Note: the PDK is modified. The flow below ran on ASAP7 with modified .lib files, in which the cells' delays, pin capacitances and power were randomly rescaled. The results are therefore not those of the original ASAP7. The other PDK files (.lef, .gds, wire RC) are unchanged.

--- src/rtl/stopwatch_lap_pkg.sv ---
// Shared types and constants for the stopwatch with lap capture.
// Holds the run/pause FSM state encoding, the BCD digit and mm:ss.cc
// time record types, digit limits and the all-zero time constant.
package stopwatch_pkg;

  typedef enum logic [1:0] {
    IDLE  = 2'd0,
    RUN   = 2'd1,
    PAUSE = 2'd2
  } sw_state_t;

  typedef logic [3:0] bcd_t;

  // Field order puts m1 in the most significant nibble of the 24-bit word.
  typedef struct packed {
    bcd_t m1;
    bcd_t m0;
    bcd_t s1;
    bcd_t s0;
    bcd_t c1;
    bcd_t c0;
  } time_t;

  localparam bcd_t  DIGIT_MAX9 = 4'd9;
  localparam bcd_t  DIGIT_MAX5 = 4'd5;
  localparam time_t ZERO_TIME  = '0;

  // Advance one digit, wrapping to zero at its limit. The >= guards
  // against ever carrying an out-of-range value forward.
  function automatic bcd_t bcd_inc(input bcd_t d, input bcd_t lim);
    return (d >= lim) ? 4'd0 : d + 4'd1;
  endfunction

endpackage

--- src/rtl/stopwatch_lap_if.sv ---
// Control/status bundle of the stopwatch.
// master: drives the start/stop/clear/lap/lap_rd pulses, observes the time,
//         lap FIFO head, lap_valid, lap_count, lap_ovf, rollover, running.
// slave : the stopwatch itself (opposite directions).
interface stopwatch_lap_if #(
  parameter int NUM_LAPS = 4
);
  import stopwatch_pkg::*;

  logic                      start;
  logic                      stop;
  logic                      clear;
  logic                      lap;
  logic                      lap_rd;
  time_t                     time_bcd;
  time_t                     lap_bcd;
  logic                      lap_valid;
  logic [$clog2(NUM_LAPS):0] lap_count;
  logic                      lap_ovf;
  logic                      rollover;
  logic                      running;

  modport master (
    output start, stop, clear, lap, lap_rd,
    input  time_bcd, lap_bcd, lap_valid, lap_count, lap_ovf, rollover, running
  );

  modport slave (
    input  start, stop, clear, lap, lap_rd,
    output time_bcd, lap_bcd, lap_valid, lap_count, lap_ovf, rollover, running
  );

endinterface

--- src/rtl/stopwatch_lap_bcd_time_counter.sv ---
// BCD mm:ss.cc counter advanced by one centisecond per tick.
// Ports: clk, reset (sync, active-high), clr (sync zero), tick (advance),
//        time_bcd (registered digits), rollover (one-cycle pulse on the
//        59:59.99 -> 00:00.00 wrap).
module bcd_time_counter
  import stopwatch_pkg::*;
(
  input  logic  clk,
  input  logic  reset,
  input  logic  clr,
  input  logic  tick,
  output time_t time_bcd,
  output logic  rollover
);

  time_t time_q;
  time_t time_d;
  logic  carry_c1;
  logic  carry_s0;
  logic  carry_s1;
  logic  carry_m0;
  logic  carry_m1;
  logic  wrap;

  // Ripple carry: each digit advances only when every lower digit is at
  // its limit on a tick cycle.
  always_comb begin
    carry_c1 = tick     && (time_q.c0 == DIGIT_MAX9);
    carry_s0 = carry_c1 && (time_q.c1 == DIGIT_MAX9);
    carry_s1 = carry_s0 && (time_q.s0 == DIGIT_MAX9);
    carry_m0 = carry_s1 && (time_q.s1 == DIGIT_MAX5);
    carry_m1 = carry_m0 && (time_q.m0 == DIGIT_MAX9);
    wrap     = carry_m1 && (time_q.m1 == DIGIT_MAX5);

    time_d = time_q;
    if (tick)     time_d.c0 = bcd_inc(time_q.c0, DIGIT_MAX9);
    if (carry_c1) time_d.c1 = bcd_inc(time_q.c1, DIGIT_MAX9);
    if (carry_s0) time_d.s0 = bcd_inc(time_q.s0, DIGIT_MAX9);
    if (carry_s1) time_d.s1 = bcd_inc(time_q.s1, DIGIT_MAX5);
    if (carry_m0) time_d.m0 = bcd_inc(time_q.m0, DIGIT_MAX9);
    if (carry_m1) time_d.m1 = bcd_inc(time_q.m1, DIGIT_MAX5);
  end

  always_ff @(posedge clk) begin
    if (reset || clr) begin
      time_q   <= ZERO_TIME;
      rollover <= 1'b0;
    end else begin
      time_q   <= time_d;
      rollover <= wrap;
    end
  end

  assign time_bcd = time_q;

endmodule

--- src/rtl/stopwatch_lap.sv ---
// Stopwatch with run/pause/clear control, prescaled BCD time and a lap FIFO.
// Ports: clk, reset (sync, active-high), sw (stopwatch_lap_if.slave) carrying
//        the control pulses and all registered status/time outputs.
// Parameters: TICK_DIV clk cycles per centisecond, NUM_LAPS FIFO depth
//        (power of two), CNT_W prescaler width.
module stopwatch_lap
  import stopwatch_pkg::*;
#(
  parameter int TICK_DIV = 500000,
  parameter int NUM_LAPS = 4,
  parameter int CNT_W    = 19
) (
  input  logic             clk,
  input  logic             reset,
  stopwatch_lap_if.slave   sw
);

  localparam int PTR_W  = $clog2(NUM_LAPS);
  localparam int LCNT_W = PTR_W + 1;

  sw_state_t          state;
  sw_state_t          next_state;
  logic [CNT_W-1:0]   presc;
  logic               tick;
  logic               clr;
  time_t              cur_time;
  logic               rollover;
  time_t              fifo_mem [NUM_LAPS];
  logic [PTR_W-1:0]   rd_ptr;
  logic [PTR_W-1:0]   wr_ptr;
  logic [LCNT_W-1:0]  count;
  logic               ovf;
  logic               full;
  logic               push_req;
  logic               push;
  logic               pop;

  always_ff @(posedge clk) begin
    if (reset) state <= IDLE;
    else       state <= next_state;
  end

  // clear outranks stop, stop outranks start; each pulse only matters in
  // the states where it has a defined transition.
  always_comb begin
    next_state = state;
    case (state)
      IDLE:    if (sw.start) next_state = RUN;
      RUN:     if (sw.stop)  next_state = PAUSE;
      PAUSE: begin
        if (sw.clear)      next_state = IDLE;
        else if (sw.start) next_state = RUN;
      end
      default: next_state = IDLE;
    endcase
  end

  assign clr  = (state == PAUSE) && sw.clear;
  assign tick = (state == RUN) && (presc == CNT_W'(TICK_DIV - 1));

  // Prescaler only moves in RUN, so a pause keeps the partial tick.
  always_ff @(posedge clk) begin
    if (reset || clr)      presc <= '0;
    else if (tick)         presc <= '0;
    else if (state == RUN) presc <= presc + CNT_W'(1);
  end

  bcd_time_counter u_time (
    .clk      (clk),
    .reset    (reset),
    .clr      (clr),
    .tick     (tick),
    .time_bcd (cur_time),
    .rollover (rollover)
  );

  // A pop in the same cycle frees the slot, so a full FIFO can still
  // accept a lap; the write then lands in the slot just vacated.
  assign full     = (count == LCNT_W'(NUM_LAPS));
  assign push_req = (state == RUN) && sw.lap;
  assign pop      = sw.lap_rd && (count != '0);
  assign push     = push_req && (!full || pop);

  // Captures the pre-increment time on tick cycles.
  always_ff @(posedge clk) begin
    if (push) fifo_mem[wr_ptr] <= cur_time;
  end

  always_ff @(posedge clk) begin
    if (reset || clr) begin
      rd_ptr <= '0;
      wr_ptr <= '0;
      count  <= '0;
      ovf    <= 1'b0;
    end else begin
      if (push) wr_ptr <= wr_ptr + PTR_W'(1);
      if (pop)  rd_ptr <= rd_ptr + PTR_W'(1);
      if (push && !pop)      count <= count + LCNT_W'(1);
      else if (pop && !push) count <= count - LCNT_W'(1);
      if (push_req && !push) ovf <= 1'b1;
    end
  end

  assign sw.time_bcd  = cur_time;
  assign sw.rollover  = rollover;
  assign sw.running   = (state == RUN);
  assign sw.lap_valid = (count != '0);
  assign sw.lap_bcd   = (count != '0) ? fifo_mem[rd_ptr] : ZERO_TIME;
  assign sw.lap_count = count;
  assign sw.lap_ovf   = ovf;

endmodule

--- src/flat_wrapper.sv ---
// flat-port wrapper written by rule: the top's interface ports become plain ports
module stopwatch_lap_flat import stopwatch_pkg::*;
#(
  parameter int TICK_DIV = 500000,
  parameter int NUM_LAPS = 4,
  parameter int CNT_W    = 19
)
  (clk, reset, sw_start, sw_stop, sw_clear, sw_lap, sw_lap_rd, sw_time_bcd, sw_lap_bcd, sw_lap_valid, sw_lap_count, sw_lap_ovf, sw_rollover, sw_running);
  stopwatch_lap_if #(.NUM_LAPS(NUM_LAPS)) sw_i ();
  input  logic clk;
  input  logic reset;
  input wire logic [$bits(sw_i.start)-1:0] sw_start;
  input wire logic [$bits(sw_i.stop)-1:0] sw_stop;
  input wire logic [$bits(sw_i.clear)-1:0] sw_clear;
  input wire logic [$bits(sw_i.lap)-1:0] sw_lap;
  input wire logic [$bits(sw_i.lap_rd)-1:0] sw_lap_rd;
  output wire logic [$bits(sw_i.time_bcd)-1:0] sw_time_bcd;
  output wire logic [$bits(sw_i.lap_bcd)-1:0] sw_lap_bcd;
  output wire logic [$bits(sw_i.lap_valid)-1:0] sw_lap_valid;
  output wire logic [$bits(sw_i.lap_count)-1:0] sw_lap_count;
  output wire logic [$bits(sw_i.lap_ovf)-1:0] sw_lap_ovf;
  output wire logic [$bits(sw_i.rollover)-1:0] sw_rollover;
  output wire logic [$bits(sw_i.running)-1:0] sw_running;
  assign sw_i.start = sw_start;
  assign sw_i.stop = sw_stop;
  assign sw_i.clear = sw_clear;
  assign sw_i.lap = sw_lap;
  assign sw_i.lap_rd = sw_lap_rd;
  assign sw_time_bcd = sw_i.time_bcd;
  assign sw_lap_bcd = sw_i.lap_bcd;
  assign sw_lap_valid = sw_i.lap_valid;
  assign sw_lap_count = sw_i.lap_count;
  assign sw_lap_ovf = sw_i.lap_ovf;
  assign sw_rollover = sw_i.rollover;
  assign sw_running = sw_i.running;
  stopwatch_lap #(.TICK_DIV(TICK_DIV), .NUM_LAPS(NUM_LAPS), .CNT_W(CNT_W)) u_core (.clk(clk), .reset(reset), .sw(sw_i));
endmodule
--- config.mk ---
export PLATFORM = asap7
export DESIGN_NAME = stopwatch_lap_flat
export DESIGN_NICKNAME = d
export VERILOG_FILES = /design/src/rtl/stopwatch_lap_pkg.sv /design/src/rtl/stopwatch_lap_if.sv /design/src/rtl/stopwatch_lap_bcd_time_counter.sv /design/src/rtl/stopwatch_lap.sv /design/src/flat_wrapper.sv
export SDC_FILE = /design/constraint.sdc
export NUM_CORES = 1
export LEC_CHECK = 0
export BUFFER_PORTS_ARGS = -buffer_cell BUFx3_ASAP7_75t_R
export CORE_AREA = 1 1 17 17.2
export CORNER = TC
export DETAILED_ROUTE_END_ITERATION = 10
export DIE_AREA = 0 0 18 18.2
export GPL_ROUTABILITY_DRIVEN = 0
export PLACE_DENSITY_LB_ADDON = 0.15
export SLEW_MARGIN = 5
export SYNTH_ARGS = -nofsm -noshare
export SYNTH_HDL_FRONTEND = slang
export SYNTH_SLANG_ARGS = --single-unit
export TC_NLDM_LIB_FILES = /design/modified/asap7sc7p5t_AO_RVT_TT_nldm_211120.lib /design/modified/asap7sc7p5t_INVBUF_RVT_TT_nldm_220122.lib /design/modified/asap7sc7p5t_OA_RVT_TT_nldm_211120.lib /design/modified/asap7sc7p5t_SIMPLE_RVT_TT_nldm_211120.lib /design/modified/asap7sc7p5t_SEQ_RVT_TT_nldm_220123.lib
--- constraint.sdc ---
# times in ps, capacitances in fF
create_clock -name clk -period 697 [get_ports clk]
set_input_delay 69.7 -clock clk [delete_from_list [all_inputs] [get_ports clk]]
set_output_delay 69.7 -clock clk [all_outputs]
set_load 0.5 [all_outputs]
--- asap7_excerpts/config.mk ---
# Excerpt of asap7/config.mk
# The design's config.mk overrides what is set with ?=.
export DONT_USE_CELLS          = *x1p*_ASAP7* *xp*_ASAP7*
export DONT_USE_CELLS          += SDF* ICG*
export MIN_ROUTING_LAYER       ?= M2
export MIN_CLK_ROUTING_LAYER   ?= M4
export MAX_ROUTING_LAYER       ?= M7
--- asap7_excerpts/tech.lef ---
# Excerpt of asap7/lef/asap7_tech_1x_201209.lef
LAYER M1
  TYPE ROUTING ;
  DIRECTION VERTICAL ;
  PITCH 0.036 ;
  WIDTH 0.018 ;
END M1
LAYER M2
  TYPE ROUTING ;
  DIRECTION HORIZONTAL ;
  WIDTH 0.018 ;
  PITCH 0.045 0.036 ;
END M2
LAYER M3
  TYPE ROUTING ;
  DIRECTION VERTICAL ;
  PITCH 0.036 ;
  WIDTH 0.018 ;
END M3
LAYER M4
  TYPE ROUTING ;
  DIRECTION HORIZONTAL ;
  PITCH 0.048 ;
  WIDTH 0.024 ;
END M4
LAYER M5
  TYPE ROUTING ;
  DIRECTION VERTICAL ;
  PITCH 0.048 ;
  WIDTH 0.024 ;
END M5
LAYER M6
  TYPE ROUTING ;
  DIRECTION HORIZONTAL ;
  PITCH 0.064 ;
  WIDTH 0.032 ;
END M6
LAYER M7
  TYPE ROUTING ;
  DIRECTION VERTICAL ;
  PITCH 0.064 ;
  WIDTH 0.032 ;
  TYPE ROUTING ;
  DIRECTION VERTICAL ;
END M7
# Excerpt of asap7/lef/asap7sc7p5t_28_R_1x_220121a.lef
SITE asap7sc7p5t
  CLASS CORE ;
  SIZE 0.054 BY 0.270 ;
END asap7sc7p5t
--- asap7_excerpts/setRC.tcl ---
# Excerpt of asap7/setRC.tcl
# kohm/um and fF/um, for estimates until the routed wires are extracted.
set_layer_rc -layer M2 -resistance 4.62311E-02 -capacitance 1.84542E-01
set_layer_rc -layer M3 -resistance 3.63251E-02 -capacitance 1.53955E-01
set_layer_rc -layer M4 -resistance 2.03083E-02 -capacitance 1.89434E-01
set_layer_rc -layer M5 -resistance 1.93005E-02 -capacitance 1.71593E-01
set_layer_rc -layer M6 -resistance 1.18619E-02 -capacitance 1.76146E-01
set_layer_rc -layer M7 -resistance 1.25311E-02 -capacitance 1.47030E-01
set_wire_rc -signal -resistance 3.23151E-02 -capacitance 1.73323E-01
set_wire_rc -clock -resistance 5.13971E-02 -capacitance 1.44549E-01
--- asap7_excerpts/modified/cells.lib ---
/* modified .lib: these are not the original PDK's values */
/* Excerpt of the modified library that the flow read. Cells: for some kinds of gate, the type with
   the most total area after synthesis of the first run. It also covers part of the worst setup path
   after layout of the first run. Some of that path's arcs have their delay table, with only the
   index points near the path's slews and loads. Of an arc's conditions, only those that set its
   delay on the path are kept. Further tables are examples, with their first few index points only.
   All files have the units and conditions of the first. Everything else is left out. */
/* /design/modified/asap7sc7p5t_AO_RVT_TT_nldm_211120.lib (modified) */
library (asap7sc7p5t_AO_RVT_TT_nldm_211120) {
  delay_model : table_lookup;
  capacitive_load_unit (1,ff);
  leakage_power_unit : "1pW";
  time_unit : "1ps";
  voltage_unit : "1V";
  nom_voltage : 0.7;
  lu_table_template (delay_template_7x7_x1) {
    variable_1 : input_net_transition;
    variable_2 : total_output_net_capacitance;
  }
  cell (AO21x1_ASAP7_75t_R) {
    area : 0.08748;
    leakage_power () {
      value : 165.013;
    }
    pin (Y) {
      direction : output;
      function : "(A1 * A2) + (B)";
      timing () {
        related_pin : "A1";
        timing_sense : positive_unate;
        timing_type : combinational;
        cell_rise (delay_template_7x7_x1) {
          index_1 ("5, 10");
          index_2 ("0.72, 1.44, 2.88");
          values ( \
            "21.877, 26.171, 33.9734", \
            "23.3307, 27.6225, 35.4179" \
          );
        }
      }
    }
    pin (A1) {
      direction : input;
      capacitance : 0.644989;
    }
    pin (A2) {
      direction : input;
      capacitance : 0.661223;
    }
    pin (B) {
      direction : input;
      capacitance : 0.662055;
    }
  }
}
/* /design/modified/asap7sc7p5t_INVBUF_RVT_TT_nldm_220122.lib (modified) */
library (asap7sc7p5t_INVBUF_RVT_TT_nldm_211120) {
  lu_table_template (delay_template_7x7_x1) {
    variable_1 : input_net_transition;
    variable_2 : total_output_net_capacitance;
  }
  cell (BUFx2_ASAP7_75t_R) {
    area : 0.0729;
    leakage_power () {
      value : 268.759;
    }
    pin (Y) {
      direction : output;
      function : "A";
    }
    pin (A) {
      direction : input;
      capacitance : 0.662506;
    }
  }
  cell (BUFx3_ASAP7_75t_R) {
    area : 0.08748;
    pin (Y) {
      direction : output;
      function : "A";
      timing () {
        related_pin : "A";
        timing_sense : positive_unate;
        timing_type : combinational;
        cell_rise (delay_template_7x7_x1) {
          index_1 ("20, 40, 80");
          index_2 ("11.52, 23.04");
          values ( \
            "44.8419, 64.6655", \
            "51.8941, 71.6965", \
            "61.2269, 81.0662" \
          );
        }
        cell_fall (delay_template_7x7_x1) {
          index_1 ("10, 20, 40");
          index_2 ("1.44, 2.88");
          values ( \
            "23.6494, 26.5307", \
            "28.409, 31.265", \
            "36.4149, 39.4193" \
          );
        }
      }
    }
    pin (A) {
      direction : input;
      capacitance : 0.780692;
    }
  }
  cell (INVx1_ASAP7_75t_R) {
    area : 0.04374;
    leakage_power () {
      value : 56.2747;
    }
    pin (Y) {
      direction : output;
      function : "!A";
      timing () {
        related_pin : "A";
        timing_sense : negative_unate;
        timing_type : combinational;
        cell_fall (delay_template_7x7_x1) {
          index_1 ("40, 80");
          index_2 ("11.52, 23.04");
          values ( \
            "82.6287, 139.724", \
            "104.776, 161.943" \
          );
        }
      }
    }
    pin (A) {
      direction : input;
      capacitance : 0.663323;
    }
  }
}
/* /design/modified/asap7sc7p5t_OA_RVT_TT_nldm_211120.lib (modified) */
library (asap7sc7p5t_OA_RVT_TT_nldm_211120) {
  lu_table_template (delay_template_7x7_x1) {
    variable_1 : input_net_transition;
    variable_2 : total_output_net_capacitance;
  }
  power_lut_template (power_template_7x7_x1) {
    variable_1 : input_transition_time;
    variable_2 : total_output_net_capacitance;
  }
  cell (OA211x2_ASAP7_75t_R) {
    area : 0.11664;
    pin (Y) {
      direction : output;
      function : "(A1 * B * C) + (A2 * B * C)";
      timing () {
        related_pin : "C";
        timing_sense : positive_unate;
        timing_type : combinational;
        when : "(A1 * A2 * B)";
        cell_fall (delay_template_7x7_x1) {
          index_1 ("160, 320");
          index_2 ("1.44, 2.88, 5.76");
          values ( \
            "115.909, 122.068, 131.581", \
            "158.683, 166.011, 176.57" \
          );
        }
      }
    }
    pin (A1) {
      direction : input;
      capacitance : 0.693091;
    }
    pin (A2) {
      direction : input;
      capacitance : 0.734009;
    }
    pin (B) {
      direction : input;
      capacitance : 0.559213;
    }
    pin (C) {
      direction : input;
      capacitance : 0.574325;
    }
  }
  cell (OA21x2_ASAP7_75t_R) {
    area : 0.10206;
    leakage_power () {
      value : 369.87;
    }
    pin (Y) {
      direction : output;
      function : "(A1 * B) + (A2 * B)";
      timing () {
        related_pin : "A1";
        timing_sense : positive_unate;
        timing_type : combinational;
        cell_fall (delay_template_7x7_x1) {
          index_1 ("20, 40, 80");
          index_2 ("1.44, 2.88");
          values ( \
            "37.0381, 41.6916", \
            "43.2, 47.8857", \
            "52.3941, 57.3784" \
          );
        }
      }
      internal_power () {
        related_pin : "B";
        when : "(!A1 * A2)";
        rise_power (power_template_7x7_x1) {
          index_1 ("5, 10, 20");
          index_2 ("1.44, 2.88");
          values ( \
            "0.166483, 0.174528", \
            "0.162934, 0.170736", \
            "0.158923, 0.162535" \
          );
        }
      }
    }
    pin (A1) {
      direction : input;
      capacitance : 0.787651;
    }
    pin (A2) {
      direction : input;
      capacitance : 0.830545;
    }
    pin (B) {
      direction : input;
      capacitance : 0.813169;
    }
  }
}
/* /design/modified/asap7sc7p5t_SIMPLE_RVT_TT_nldm_211120.lib (modified) */
library (asap7sc7p5t_SIMPLE_RVT_TT_nldm_211120) {
  lu_table_template (delay_template_7x7_x1) {
    variable_1 : input_net_transition;
    variable_2 : total_output_net_capacitance;
  }
  power_lut_template (power_template_7x7_x1) {
    variable_1 : input_transition_time;
    variable_2 : total_output_net_capacitance;
  }
  cell (AND3x1_ASAP7_75t_R) {
    area : 0.08748;
    leakage_power () {
      value : 155.17;
    }
    pin (Y) {
      direction : output;
      function : "(A * B * C)";
      timing () {
        related_pin : "A";
        timing_sense : positive_unate;
        timing_type : combinational;
        cell_rise (delay_template_7x7_x1) {
          index_1 ("5, 10, 20");
          index_2 ("0.72, 1.44, 2.88");
          values ( \
            "34.169, 40.0695, 50.1606", \
            "36.1904, 42.1648, 52.1399", \
            "40.6616, 46.4641, 56.5375" \
          );
        }
      }
    }
    pin (A) {
      direction : input;
      capacitance : 0.55437;
    }
    pin (B) {
      direction : input;
      capacitance : 0.519834;
    }
    pin (C) {
      direction : input;
      capacitance : 0.519153;
    }
  }
  cell (NAND2x1_ASAP7_75t_R) {
    area : 0.08748;
    leakage_power () {
      value : 97.622;
    }
    pin (Y) {
      direction : output;
      function : "(!A) + (!B)";
      timing () {
        related_pin : "A";
        timing_sense : negative_unate;
        timing_type : combinational;
        cell_rise (delay_template_7x7_x1) {
          index_1 ("5, 10, 20");
          index_2 ("0.72, 1.44");
          values ( \
            "12.8676, 16.5432", \
            "14.9947, 18.791", \
            "19.5309, 23.2556" \
          );
        }
      }
      internal_power () {
        related_pin : "B";
        rise_power (power_template_7x7_x1) {
          index_1 ("5, 10, 20");
          index_2 ("0.72, 1.44");
          values ( \
            "0.190017, 0.197576", \
            "0.182542, 0.188464", \
            "0.175147, 0.179653" \
          );
        }
      }
    }
    pin (A) {
      direction : input;
      capacitance : 1.15851;
    }
    pin (B) {
      direction : input;
      capacitance : 1.15869;
    }
  }
  cell (NOR2x1_ASAP7_75t_R) {
    area : 0.08748;
    leakage_power () {
      value : 105.861;
    }
    pin (Y) {
      direction : output;
      function : "(!A * !B)";
      timing () {
        related_pin : "A";
        timing_sense : negative_unate;
        timing_type : combinational;
        cell_rise (delay_template_7x7_x1) {
          index_1 ("5, 10, 20");
          index_2 ("0.72, 1.44, 2.88");
          values ( \
            "11.3003, 14.7164, 21.4461", \
            "13.1311, 16.5741, 23.3388", \
            "16.0377, 19.869, 26.6699" \
          );
        }
      }
    }
    pin (A) {
      direction : input;
      capacitance : 1.33181;
    }
    pin (B) {
      direction : input;
      capacitance : 1.35285;
    }
  }
  cell (OR4x1_ASAP7_75t_R) {
    area : 0.10206;
    leakage_power () {
      value : 136.793;
    }
    pin (Y) {
      direction : output;
      function : "(A) + (B) + (C) + (D)";
      timing () {
        related_pin : "A";
        timing_sense : positive_unate;
        timing_type : combinational;
        cell_rise (delay_template_7x7_x1) {
          index_1 ("5, 10");
          index_2 ("0.72, 1.44");
          values ( \
            "13.7664, 16.8934", \
            "15.4952, 18.6075" \
          );
        }
      }
    }
    pin (A) {
      direction : input;
      capacitance : 0.709448;
    }
    pin (B) {
      direction : input;
      capacitance : 0.656707;
    }
    pin (C) {
      direction : input;
      capacitance : 0.651855;
    }
    pin (D) {
      direction : input;
      capacitance : 0.675006;
    }
  }
  cell (TIELOx1_ASAP7_75t_R) {
    area : 0.04374;
    leakage_power () {
      value : 2.69861;
    }
    pin (L) {
      direction : output;
      function : "0";
    }
  }
  cell (XNOR2x2_ASAP7_75t_R) {
    area : 0.16038;
    leakage_power () {
      value : 518.016;
    }
    pin (Y) {
      direction : output;
      function : "(A * B) + (!A * !B)";
      timing () {
        related_pin : "A";
        timing_sense : positive_unate;
        timing_type : combinational;
        when : "B";
        cell_rise (delay_template_7x7_x1) {
          index_1 ("5, 10, 20");
          index_2 ("1.44, 2.88, 5.76");
          values ( \
            "31.5052, 36.8221, 45.953", \
            "33.1663, 38.4826, 47.6153", \
            "36.4007, 41.6993, 50.7981" \
          );
        }
      }
    }
    pin (A) {
      direction : input;
      capacitance : 0.992108;
    }
    pin (B) {
      direction : input;
      capacitance : 0.959155;
    }
  }
}
/* /design/modified/asap7sc7p5t_SEQ_RVT_TT_nldm_220123.lib (modified) */
library (asap7sc7p5t_SEQ_RVT_TT_nldm_220123) {
  lu_table_template (delay_template_7x7) {
    variable_1 : input_net_transition;
    variable_2 : total_output_net_capacitance;
  }
  power_lut_template (passive_power_template_7x1) {
    variable_1 : input_transition_time;
  }
  cell (DFFHQNx1_ASAP7_75t_R) {
    area : 0.2916;
    leakage_power () {
      value : 330.821;
    }
    pin (QN) {
      direction : output;
      function : "IQN";
      timing () {
        related_pin : "CLK";
        timing_sense : non_unate;
        timing_type : rising_edge;
        cell_rise (delay_template_7x7) {
          index_1 ("10, 20, 40");
          index_2 ("0.72, 1.44, 2.88");
          values ( \
            "74.3753, 81.8392, 93.9845", \
            "79.3605, 86.8266, 98.9705", \
            "87.6237, 95.0932, 107.246" \
          );
        }
      }
    }
    pin (CLK) {
      direction : input;
      capacitance : 0.52221;
      internal_power () {
        when : "(!D * !QN)";
        fall_power (passive_power_template_7x1) {
          index_1 ("5, 10, 20");
          values ( \
            "0.568099, 0.564701, 0.558861" \
          );
        }
      }
    }
    pin (D) {
      direction : input;
      capacitance : 0.614704;
    }
    ff (IQN,IQNN) {
      clocked_on : "CLK";
      next_state : "!D";
    }
  }
}
# results with the modified .lib
# The excerpt's cells in the synthesized netlist of the first run

Cells by type:

| cell type        | count | total area (µm²) |
|---|---|---|
| DFFHQNx1         | 142   | 41.407 |
| OA21x2           | 145   | 14.799 |
| NAND2x1          | 144   | 12.597 |
| OA211x2          | 48    | 5.599 |
| BUFx2            | 53    | 3.864 |
| INVx1            | 88    | 3.849 |
| AND3x1           | 30    | 2.624 |
| OR4x1            | 15    | 1.531 |
| NOR2x1           | 17    | 1.487 |
| XNOR2x2          | 6     | 0.962 |
| BUFx3            | 10    | 0.875 |
| AO21x1           | 7     | 0.612 |
| TIELOx1          | 1     | 0.044 |
| other types (19) | 130   | 15.878 |
| all cells        | 836   | 106.128 |

# Worst setup path after layout of the first run, arc by arc

Extracted parasitics: loads include the wires, and delays are computed at the effective capacitance, not at the whole load.

Kind: reg2out
Launch clock arrival: 122.2 ps

Arcs:

| cell type | pins      | edges        | input wire delay (ps) | slew at the input (ps) | output load (fF) | arc delay (ps) | arrival at the output (ps) |
|---|---|---|---|---|---|---|---|
| DFFHQNx1  | CLK to QN | rise to rise | 0.0                   | 22.5                   | 0.84             | 81.6           | 203.9 |
| BUFx3     | A to Y    | rise to rise | 0.0                   | 28.5                   | 16.52            | 52.9           | 256.8 |
| INVx1     | A to Y    | rise to fall | 4.4                   | 74.6                   | 16.86            | 125.8          | 387.1 |
| OA211x2   | C to Y    | fall to fall | 6.8                   | 199.9                  | 0.95             | 124.4          | 518.2 |
| OA21x2    | A1 to Y   | fall to fall | 0.1                   | 26.4                   | 1.02             | 37.6           | 555.8 |
| BUFx3     | A to Y    | fall to fall | 0.1                   | 14.8                   | 0.64             | 24.3           | 580.3 |

Data arrival time: 580.3 ps
Data required time: 627.3 ps
Setup slack: 47.0 ps

# results with the modified .lib
==> results.md, run 1 <==
- The most used flip-flop cell after synthesis is DFFHQNx1.
- The layout net count is a little under 900.
- The max-capacitance violation count is 0.
- The worst path required time is around 630 ps.
- The capture point of the worst reg-to-reg path is u_core.fifo_mem[0][4]$_DFFE_PP_.
- The final hold slack is around 8 ps.
- The final layout contains routed wiring with a total length of 2080 um.
- TritonCTS built the clock tree.
- Counting the fill cells in the layout gives between 1000 and 1500.
- The final global-route overflow total is 0.
- The violation count after the first detailed-routing iteration is about 170.
- The floorplan step defined a die boundary enclosing 328 sq um.
- The die is 18.2 um tall.
- STA classifies the critical path endpoint as a primary output.
- Global routing used roughly 7.7% of the available tracks.
- In the routed design, unresolved DRC markers number 0.
- The relative slew slack is around 17%.
- The endpoint of the most critical setup path is sw_lap_bcd[6].
- Entering global routing, the biggest net connects 45 pins.
- Post-CTS repair changed the size of 0 cells.
- Dividing the detail-routed wire length by the instance count gives approximately 2.1 um.
- The first-pass detailed-route iteration total is 4.
- Static timing analysis puts the maximum clock frequency at roughly 1.5 GHz.
- The static power due to leakage is 187 nW.
- Setup violations remaining at the end of the flow were counted as 0.
- The number of slew-limit violations in the final report is 0.
- Setup slack closes at 47.0 ps.
- In this run the register-to-register setup slack is between 150 and 200 ps.
- The post-synthesis async set-or-reset flop share is 0%.
- The mapped netlist covers roughly 110 sq um.
- Once placement finished, the instance area stood at between 100 and 150 sq um.
- In the final layout, the share of cells above drive strength 1 is a little over two fifths.
- The post-layout minimum cycle time is 650 ps.
- The category of the worst setup path launch point is a register.
- The proportion of synthesized chip area in sequential cells is approximately 40%.
- 0 antenna diodes ended up in the layout.
- The min-delay analysis places its worst path in the category primary input to register.
- The number of global-route vias before repair is ~6600.
- The data arrival at the endpoint of the critical path is a little under 600 ps.
- The average instance in the mapped netlist occupies 0.127 sq um.
- No sink is reached through more buffers than the 2 on the longest clock path.
- The finished cells cover between 100 and 150 sq um.
- The total power divided by cell area is a little under 6000 nW/um^2.
- In this run the number of H-tree levels came out at 4.
- The final critical path takes up slightly above 90% of the cycle.
- Once layout is complete, the utilization of the core stands at 46.0%.
- The netlist uses 32 different library cells.
- The width of the die is ~18 um.
- The biggest area contributor in the post-synthesis netlist is DFFHQNx1.
- The synthesized instance count is ~840.
- The global-route wire length before repair is about 3300 um.
- CTS placed an instance of BUFx4 at the clock tree root.
- Measured in cells, the most critical reg-to-reg path has a length of 6.
- The proportion of total power due to net switching is 29.6%.
- The measured slew at the worst slew-check pin is roughly 270 ps.
- The flow ran to the end, and the final reports show no timing, DRC or antenna violations.
- The growth of design area from synthesis to finish is 10.1%.
- The number of hold buffers added after CTS was 3.
- The count of nets left with antenna violations once routing finished came out at 0.
- Clock-pin slew was measured on the worst setup and hold paths at ~23 ps.
- The clock latency at the later pin of the worst-skew pair is 124 ps.
- The multi-input logic area is 55.6 sq um.
- In this run the worst path has a maximum fanout of 23.
- The area taken by flip-flops and latches is 41.4 sq um.
- Prior to clock tree synthesis, the placed netlist has a worst setup slack of approximately 180 ps.
- The critical path in this run is classified as register to primary output.
- The final sum of negative setup slack is 0 ps.
- The via density per instance is just over 7.
- The tree built by TritonCTS fans out to approximately 140 sinks.
- Once detailed placement completed, the half-perimeter wirelength came to 1490 um.
- The detailed router placed a little over 7000 vias in this run.
- The number of top-level pins is between 60 and 70.
- The starting utilization of the core area is between 40% and 50%.
- The total of buffers placed on input and output ports is between 50 and 60.
- VDD sags by at most 1.99 mV.
- The number of register bits inferred by synthesis is around 140.
- Setup repair after global routing left no endpoint under its margin.
- The share of total power in the clock network is a little under a third.
- The cell with the most instances after synthesis is OA21x2.
- The startpoint identified for the worst register-to-register timing path is u_core.state[1]$_SDFFE_PP0P_.
- The floorplan has 59 rows.
- The total number of yosys warnings is 1.
- The top cell type by area accounts for roughly two fifths of the synthesized area.
- The sequential share of power is 48.4%.
- In this run the standard cell core region covers 254 sq um.
- By area the synthesized netlist is led by DFFHQNx1 (39%), OA21x2 (14%), NAND2x1 (12%), OA211x2 (5.3%), BUFx2 (3.6%).
- In the synthesized netlist, the cells that appear most often are OA21x2 (145), NAND2x1 (144), DFFHQNx1 (142).
- Per report_power, the combinational group accounts for 20.8% of the total.
- The total net switching power is about 0.00021 W.
- The CTS buffer count is 17.
- After clock tree synthesis, the setup repair step added 0 buffers.
- The total count of hold-check failures in the final report came to 0.
- The internal portion of the total power is 0.000488 W.
- The clock arrives with 8.29 ps of skew.
[layout by cell type (no fill, tap or decap), types with 6 or more instances in the layout]
cell / Yosys / layout
AND2x2: 23 / 23
INVx1: 88 / 88
AO21x1: 7 / 7
AND4x1: 16 / 16
OR3x1: 10 / 10
OA31x2: 10 / 10
OAI21x1: 7 / 7
NOR2x1: 17 / 17
OR4x1: 15 / 15
BUFx3: 10 / 70
AND5x1: 15 / 15
OR5x1: 13 / 13
NAND2x1: 144 / 144
OR2x2: 11 / 11
OA21x2: 145 / 145
DFFHQNx1: 142 / 141
XNOR2x2: 6 / 6
BUFx10: 0 / 18
AND3x1: 30 / 30
OA211x2: 48 / 48
[worst max-delay path: stages, from the launching register on]
cell and delay [ps]:
DFFHQNx1 82, BUFx3 53, INVx1 126, OA211x2 124, OA21x2 38, BUFx3 24
[sequential cells by signal, summed over array words and instances (netlist names), named ones only]
name                    count
u_core.fifo_mem            88
u_core.u_time.time_bcd     22
u_core.sw.lap_ovf           1
u_core.u_time.rollover      1
u_core.rd_ptr               2
u_core.sw.lap_count         3
u_core.state                2
u_core.wr_ptr               2
u_core.presc               19
[routing by layer]
metal / routed length, um / vias up / global-route usage [%]
M2: 933 / 3991 / 18.9
M1: - / 2913 / -
M6: 0 / 0 / 0
M4: 142 / 56 / 2.44
M5: 40 / 0 / 1.76
M3: 963 / 297 / 14.6
M7: 0 / - / 0
[metrics by stage]
| stage | total power, W | std cells |
|---|---|---|
| after floorplan | 0.000471 | 839 |
| after global placement | 0.000489 | 965 |
| after detailed placement | 0.000489 | 965 |
| after CTS | 0.000696 | 1000 |
| after global routing | 0.000714 | 1000 |
| final | 0.000693 | 1000 |
[cell families (layout without fill, tap and decap cells)]
| group | count (synthesis) | after routing | synth area share (%) |
|---|---|---|---|
| other cells | 1 | 4 | 0.0412 |
| compound gates | 225 | 225 | 23.8 |
| buf+inv | 156 | 199 | 8.53 |
| simple gates | 303 | 303 | 27.2 |
| xor+xnor | 9 | 9 | 1.36 |
| flops | 142 | 142 | 39.0 |
[power groups by stage]
stage	sequential [W]	combinational, W	clock [W]
2_1_floorplan	0.000343	0.000128	0
3_3_place_gp	0.000345	0.000144	0
3_5_place_dp	0.000345	0.000144	0
4_1_cts	0.000336	0.000145	0.000216
5_1_grt	0.000338	0.000152	0.000224
6_report	0.000335	0.000144	0.000213
[cell type report]
| type | instances | share of cell area [%] |
|---|---|---|
| Timing Repair Buffer | 76 | 5.80 |
| Clock inverter | 10 | 0.974 |
| Tie cell | 4 | 0.150 |
| Clock buffer | 22 | 3.59 |
| Inverter | 91 | 3.44 |
| Sequential cell | 142 | 35.5 |
| Tap cell | 118 | 2.95 |
| Multi-Input combinational cell | 537 | 47.6 |
[worst min-delay path by stage]
| stage | start | slack, ps | endpoint | depth (start not counted) |
|---|---|---|---|---|
| final | reset | 8 | u_core.state[1]$_SDFFE_PP0P_ | 4 |
| after detailed placement | u_core.fifo_mem[3][11]$_DFFE_PP_ | 102 | u_core.fifo_mem[3][11]$_DFFE_PP_ | 2 |
| after global routing | reset | 4 | u_core.state[1]$_SDFFE_PP0P_ | 4 |
| after global placement | u_core.fifo_mem[3][11]$_DFFE_PP_ | 103 | u_core.fifo_mem[3][11]$_DFFE_PP_ | 2 |
| after CTS | reset | 6 | u_core.state[1]$_SDFFE_PP0P_ | 4 |
| after floorplan | reset | 89 | u_core.state[0]$_SDFFE_PP0P_ | 2 |
(Power assumes the default switching activity.)
==> run 2: changes to the inputs <==
- BUFFER_PORTS_ARGS: -buffer_cell BUFx3_ASAP7_75t_R -> unset
- DONT_BUFFER_PORTS: unset -> 1
# results with the modified .lib
==> run 2 against run 1 <==
Against the previous run:
- clock skew down 0.40 ps
- first-iteration DRC count rose by 16%
- critical path type unchanged
- clock-buffer cell count fell by 1
- flip-flop and latch count did not move
- non-clock buffer count is 57 lower
- critical endpoint is now sw_lap_bcd[9]
- core utilization decreased by 2.1 points
- design area down 4.5%
- global-route usage up 0.12 points
- register-to-register slack better by 5 ps
- fmax up 0.63%
==> results.md, run 2 (synthesized netlist as in run 1, its figures left out) <==
- The worst path required time is 627 ps (about the same).
- The total number of vias was 7133 (was 7257).
- The ratio of final minimum period to clock period is 92.7% (was 93.3%).
- The growth of design area from synthesis to finish was 5.15% (was 10.1%).
- The post-detailed-route count of antenna-violating nets is 0 (unchanged).
- The relative slew slack is 17.4% (was 16.8%).
- The multi-input logic area is 55.6 sq um (unchanged).
- The all-layer global routing usage came to 7.85% (was 7.72%).
- The core box area is 254 sq um (unchanged).
- The depth of the critical timing path with buffers and inverters included is 4 (was 5).
- The final worst-path setup slack is 51.0 ps (was 47.0 ps).
- The number of top-level pins is 62 (unchanged).
- The final core utilization is 44.0% (was 46.0%).
- The layout net count is 819 (was 876).
- The area taken by flip-flops and latches was 41.4 sq um (unchanged).
- The total of buffers placed on input and output ports is 0 (was 57).
- The setup violation total in the final timing report came to 0 (unchanged).
- The post-layout minimum cycle time is 646 ps (was 650 ps).
- Most frequent cells in the layout: OA21x2 (145), NAND2x1 (144), DFFHQNx1 (141) (unchanged).
- Chain of cells forming the critical path: BUFx3 -> INVx1 -> OA211x2 -> OA21x2 (was BUFx3 -> INVx1 -> OA211x2 -> OA21x2 -> BUFx3).
- The placed wire-length estimate is 1510 um (was 1490 um).
- The data arrival at the endpoint of the critical path came to 576 ps (was 580 ps).
- The number of cells on the worst hold path is 4 (unchanged).
- The violation count after the first detailed-routing iteration was 196 (was 169).
- The maximum clock skew at final layout came to 7.89 ps (was 8.29 ps).
- The fill cell instance count of the final layout is 1284 (unchanged).
- The final sum of negative setup slack was 0 ps (unchanged).
- The sum of routed wire segments on M2 is 934 um (was 933 um).
- The via density per instance is 7.56 (was 7.26).
- The first-pass detailed-route iteration total is 4 (unchanged).
- The die footprint is 328 sq um (unchanged).
- The highest ir drop seen on vdd is 2.24 mV (was 1.99 mV).
- The routed wire length on M3 came to 984 um (was 963 um).
- The routed length on M4 is 165 um (was 142 um).
- The depth of the CTS H-tree is 4 (unchanged).
- The number of flip-flops under the largest register name is 88 (unchanged).
- The remaining routing DRC violations was 0 (unchanged).
- The critical path's top delay family is buffers and inverters (unchanged).
- The total count of hold-check failures in the final report came to 0 (unchanged).
- The width of the die is 18 um (unchanged).
- The count of inserted antenna diode cells was 0 (unchanged).
- The share of cells above drive strength 1 was 37.6% (was 41.6%).
- The number of slew-limit violations in the final report is 0 (unchanged).
- The upper clock frequency limit is 1.55 GHz (was 1.54 GHz).
- Run status: completed (unchanged).
- The highest-delay cell along the critical path was INVx1 (unchanged).
- The worst reg-to-reg path cell count came to 6 (unchanged).
- The post-cts resize count was 0 (unchanged).
- The measured slew at the worst slew-check pin was 264 ps (was 266 ps).
- The category of the worst setup path launch point is a register (unchanged).
- The global-route wire length before repair is 3270 um (about the same).
- The total power divided by cell area is 6110 nW/um^2 (was 5930 nW/um^2).
- The TritonCTS clock tree is done (unchanged).
- The number of global-route vias before repair was 6455 (was 6582).
- The clock root buffer master is BUFx4 (unchanged).
- The worst-path maximum fanout is 23 (unchanged).
- The type of the tightest min-delay check was primary input to register (unchanged).
- The worst reg-to-reg setup slack is 169 ps (was 164 ps).
- The vertical extent of the die is 18.2 um (unchanged).
- The maximum number of pins on one net before global-route repair is 45 (unchanged).
- The number of post-CTS setup repair buffers came to 0 (unchanged).
- The design area is 112 sq um (was 117 sq um).
- The number of clock sinks seen by CTS is 142 (unchanged).
- The placement-stage cell area came to 106 sq um (was 111 sq um).
- The max-capacitance violation count was 0 (unchanged).
- The most common cell after layout, fill and taps aside is OA21x2 (unchanged).
- The worst-case clock buffer depth is 2 (unchanged).
- The type of destination of the critical path is a primary output (unchanged).
- The largest stage delay on the critical path is 137 ps (was 126 ps).
- RSZ-0062 raised after global routing: false (unchanged).
- The clock-pin transition on the worst setup and hold timing paths is 23 ps (about the same).
- The post-place setup slack is 177 ps (was 179 ps).
- The clock latency at the later pin of the worst-skew pair is 123 ps (was 124 ps).
- The startpoint-to-endpoint class of the critical path is register to primary output (unchanged).
- The average wire length per cell after detail routing is 2.26 um (was 2.08 um).
- The most flop-heavy register is u_core.fifo_mem (unchanged).
- The total wirelength of the detailed-routed design is 2130 um (was 2080 um).
- The CTS buffer count is 17 (unchanged).
- The top layer used by detailed routing was M5 (unchanged).
- The buffers plus inverters on the worst setup path was 2 (was 3).
- The starting utilization of the core area was 41.8% (unchanged).
- The static power due to leakage is 165 nW (was 187 nW).
- The final global-route overflow total is 0 (unchanged).
- The placement row count is 59 (unchanged).
- The post-cts hold buffer count is 7 (was 3).
-- run 2: power by group --
part | internal, W | switching [W] | total (W)
registers | 0.000302 | 0.0000333 | 0.000335
logic | 0.0000803 | 0.0000582 | 0.000139
clock network | 0.0000944 | 0.000113 | 0.000208
total | 0.000476 | 0.000205 | 0.000681
-- run 2: routing by layer --
layer | track usage [%] | up-vias
M7 | 0 | -
M6 | 0 | 0
M5 | 1.68 | 0
M4 | 2.94 | 49
M3 | 15.0 | 324
M2 | 18.8 | 3961
M1 | - | 2799
-- run 2: metrics by stage --
stage                     std cells  power [W]  hold WS, ps
after floorplan                 839   0.000471         89.3
after global placement          903   0.000481         92.0
after detailed placement        903   0.000483         93.7
after CTS                       942   0.000684         2.47
after global routing            943   0.000701        0.845
final                           943   0.000681         5.87
-- run 2: worst paths after layout --
path / startpoint / endpoint
worst max-delay path: register / sw_lap_bcd[9]
worst min register to register: u_core.fifo_mem[3][21]$_DFFE_PP_ / u_core.fifo_mem[3][21]$_DFFE_PP_
worst min-delay path: sw_lap_rd / u_core.sw.lap_count[2]$_SDFFE_PP0P_
worst max register to register: u_core.state[1]$_SDFFE_PP0P_ / u_core.fifo_mem[3][4]$_DFFE_PP_
-- run 2: area by class of cell --
cell class | instances | share of cell area, %
tap | 118 | 3.08
clock inverter | 11 | 1.10
tie | 4 | 0.157
timing repair buffer | 19 | 1.59
clock buffer | 21 | 3.49
sequential | 142 | 37.1
multi-input combinational | 537 | 49.8
inverter | 91 | 3.61
-- run 2: tightest hold or removal path: stages --
cell and delay [ps]:
INVx1 11, AND4x1 36, NAND2x1 18, AOI21x1 15
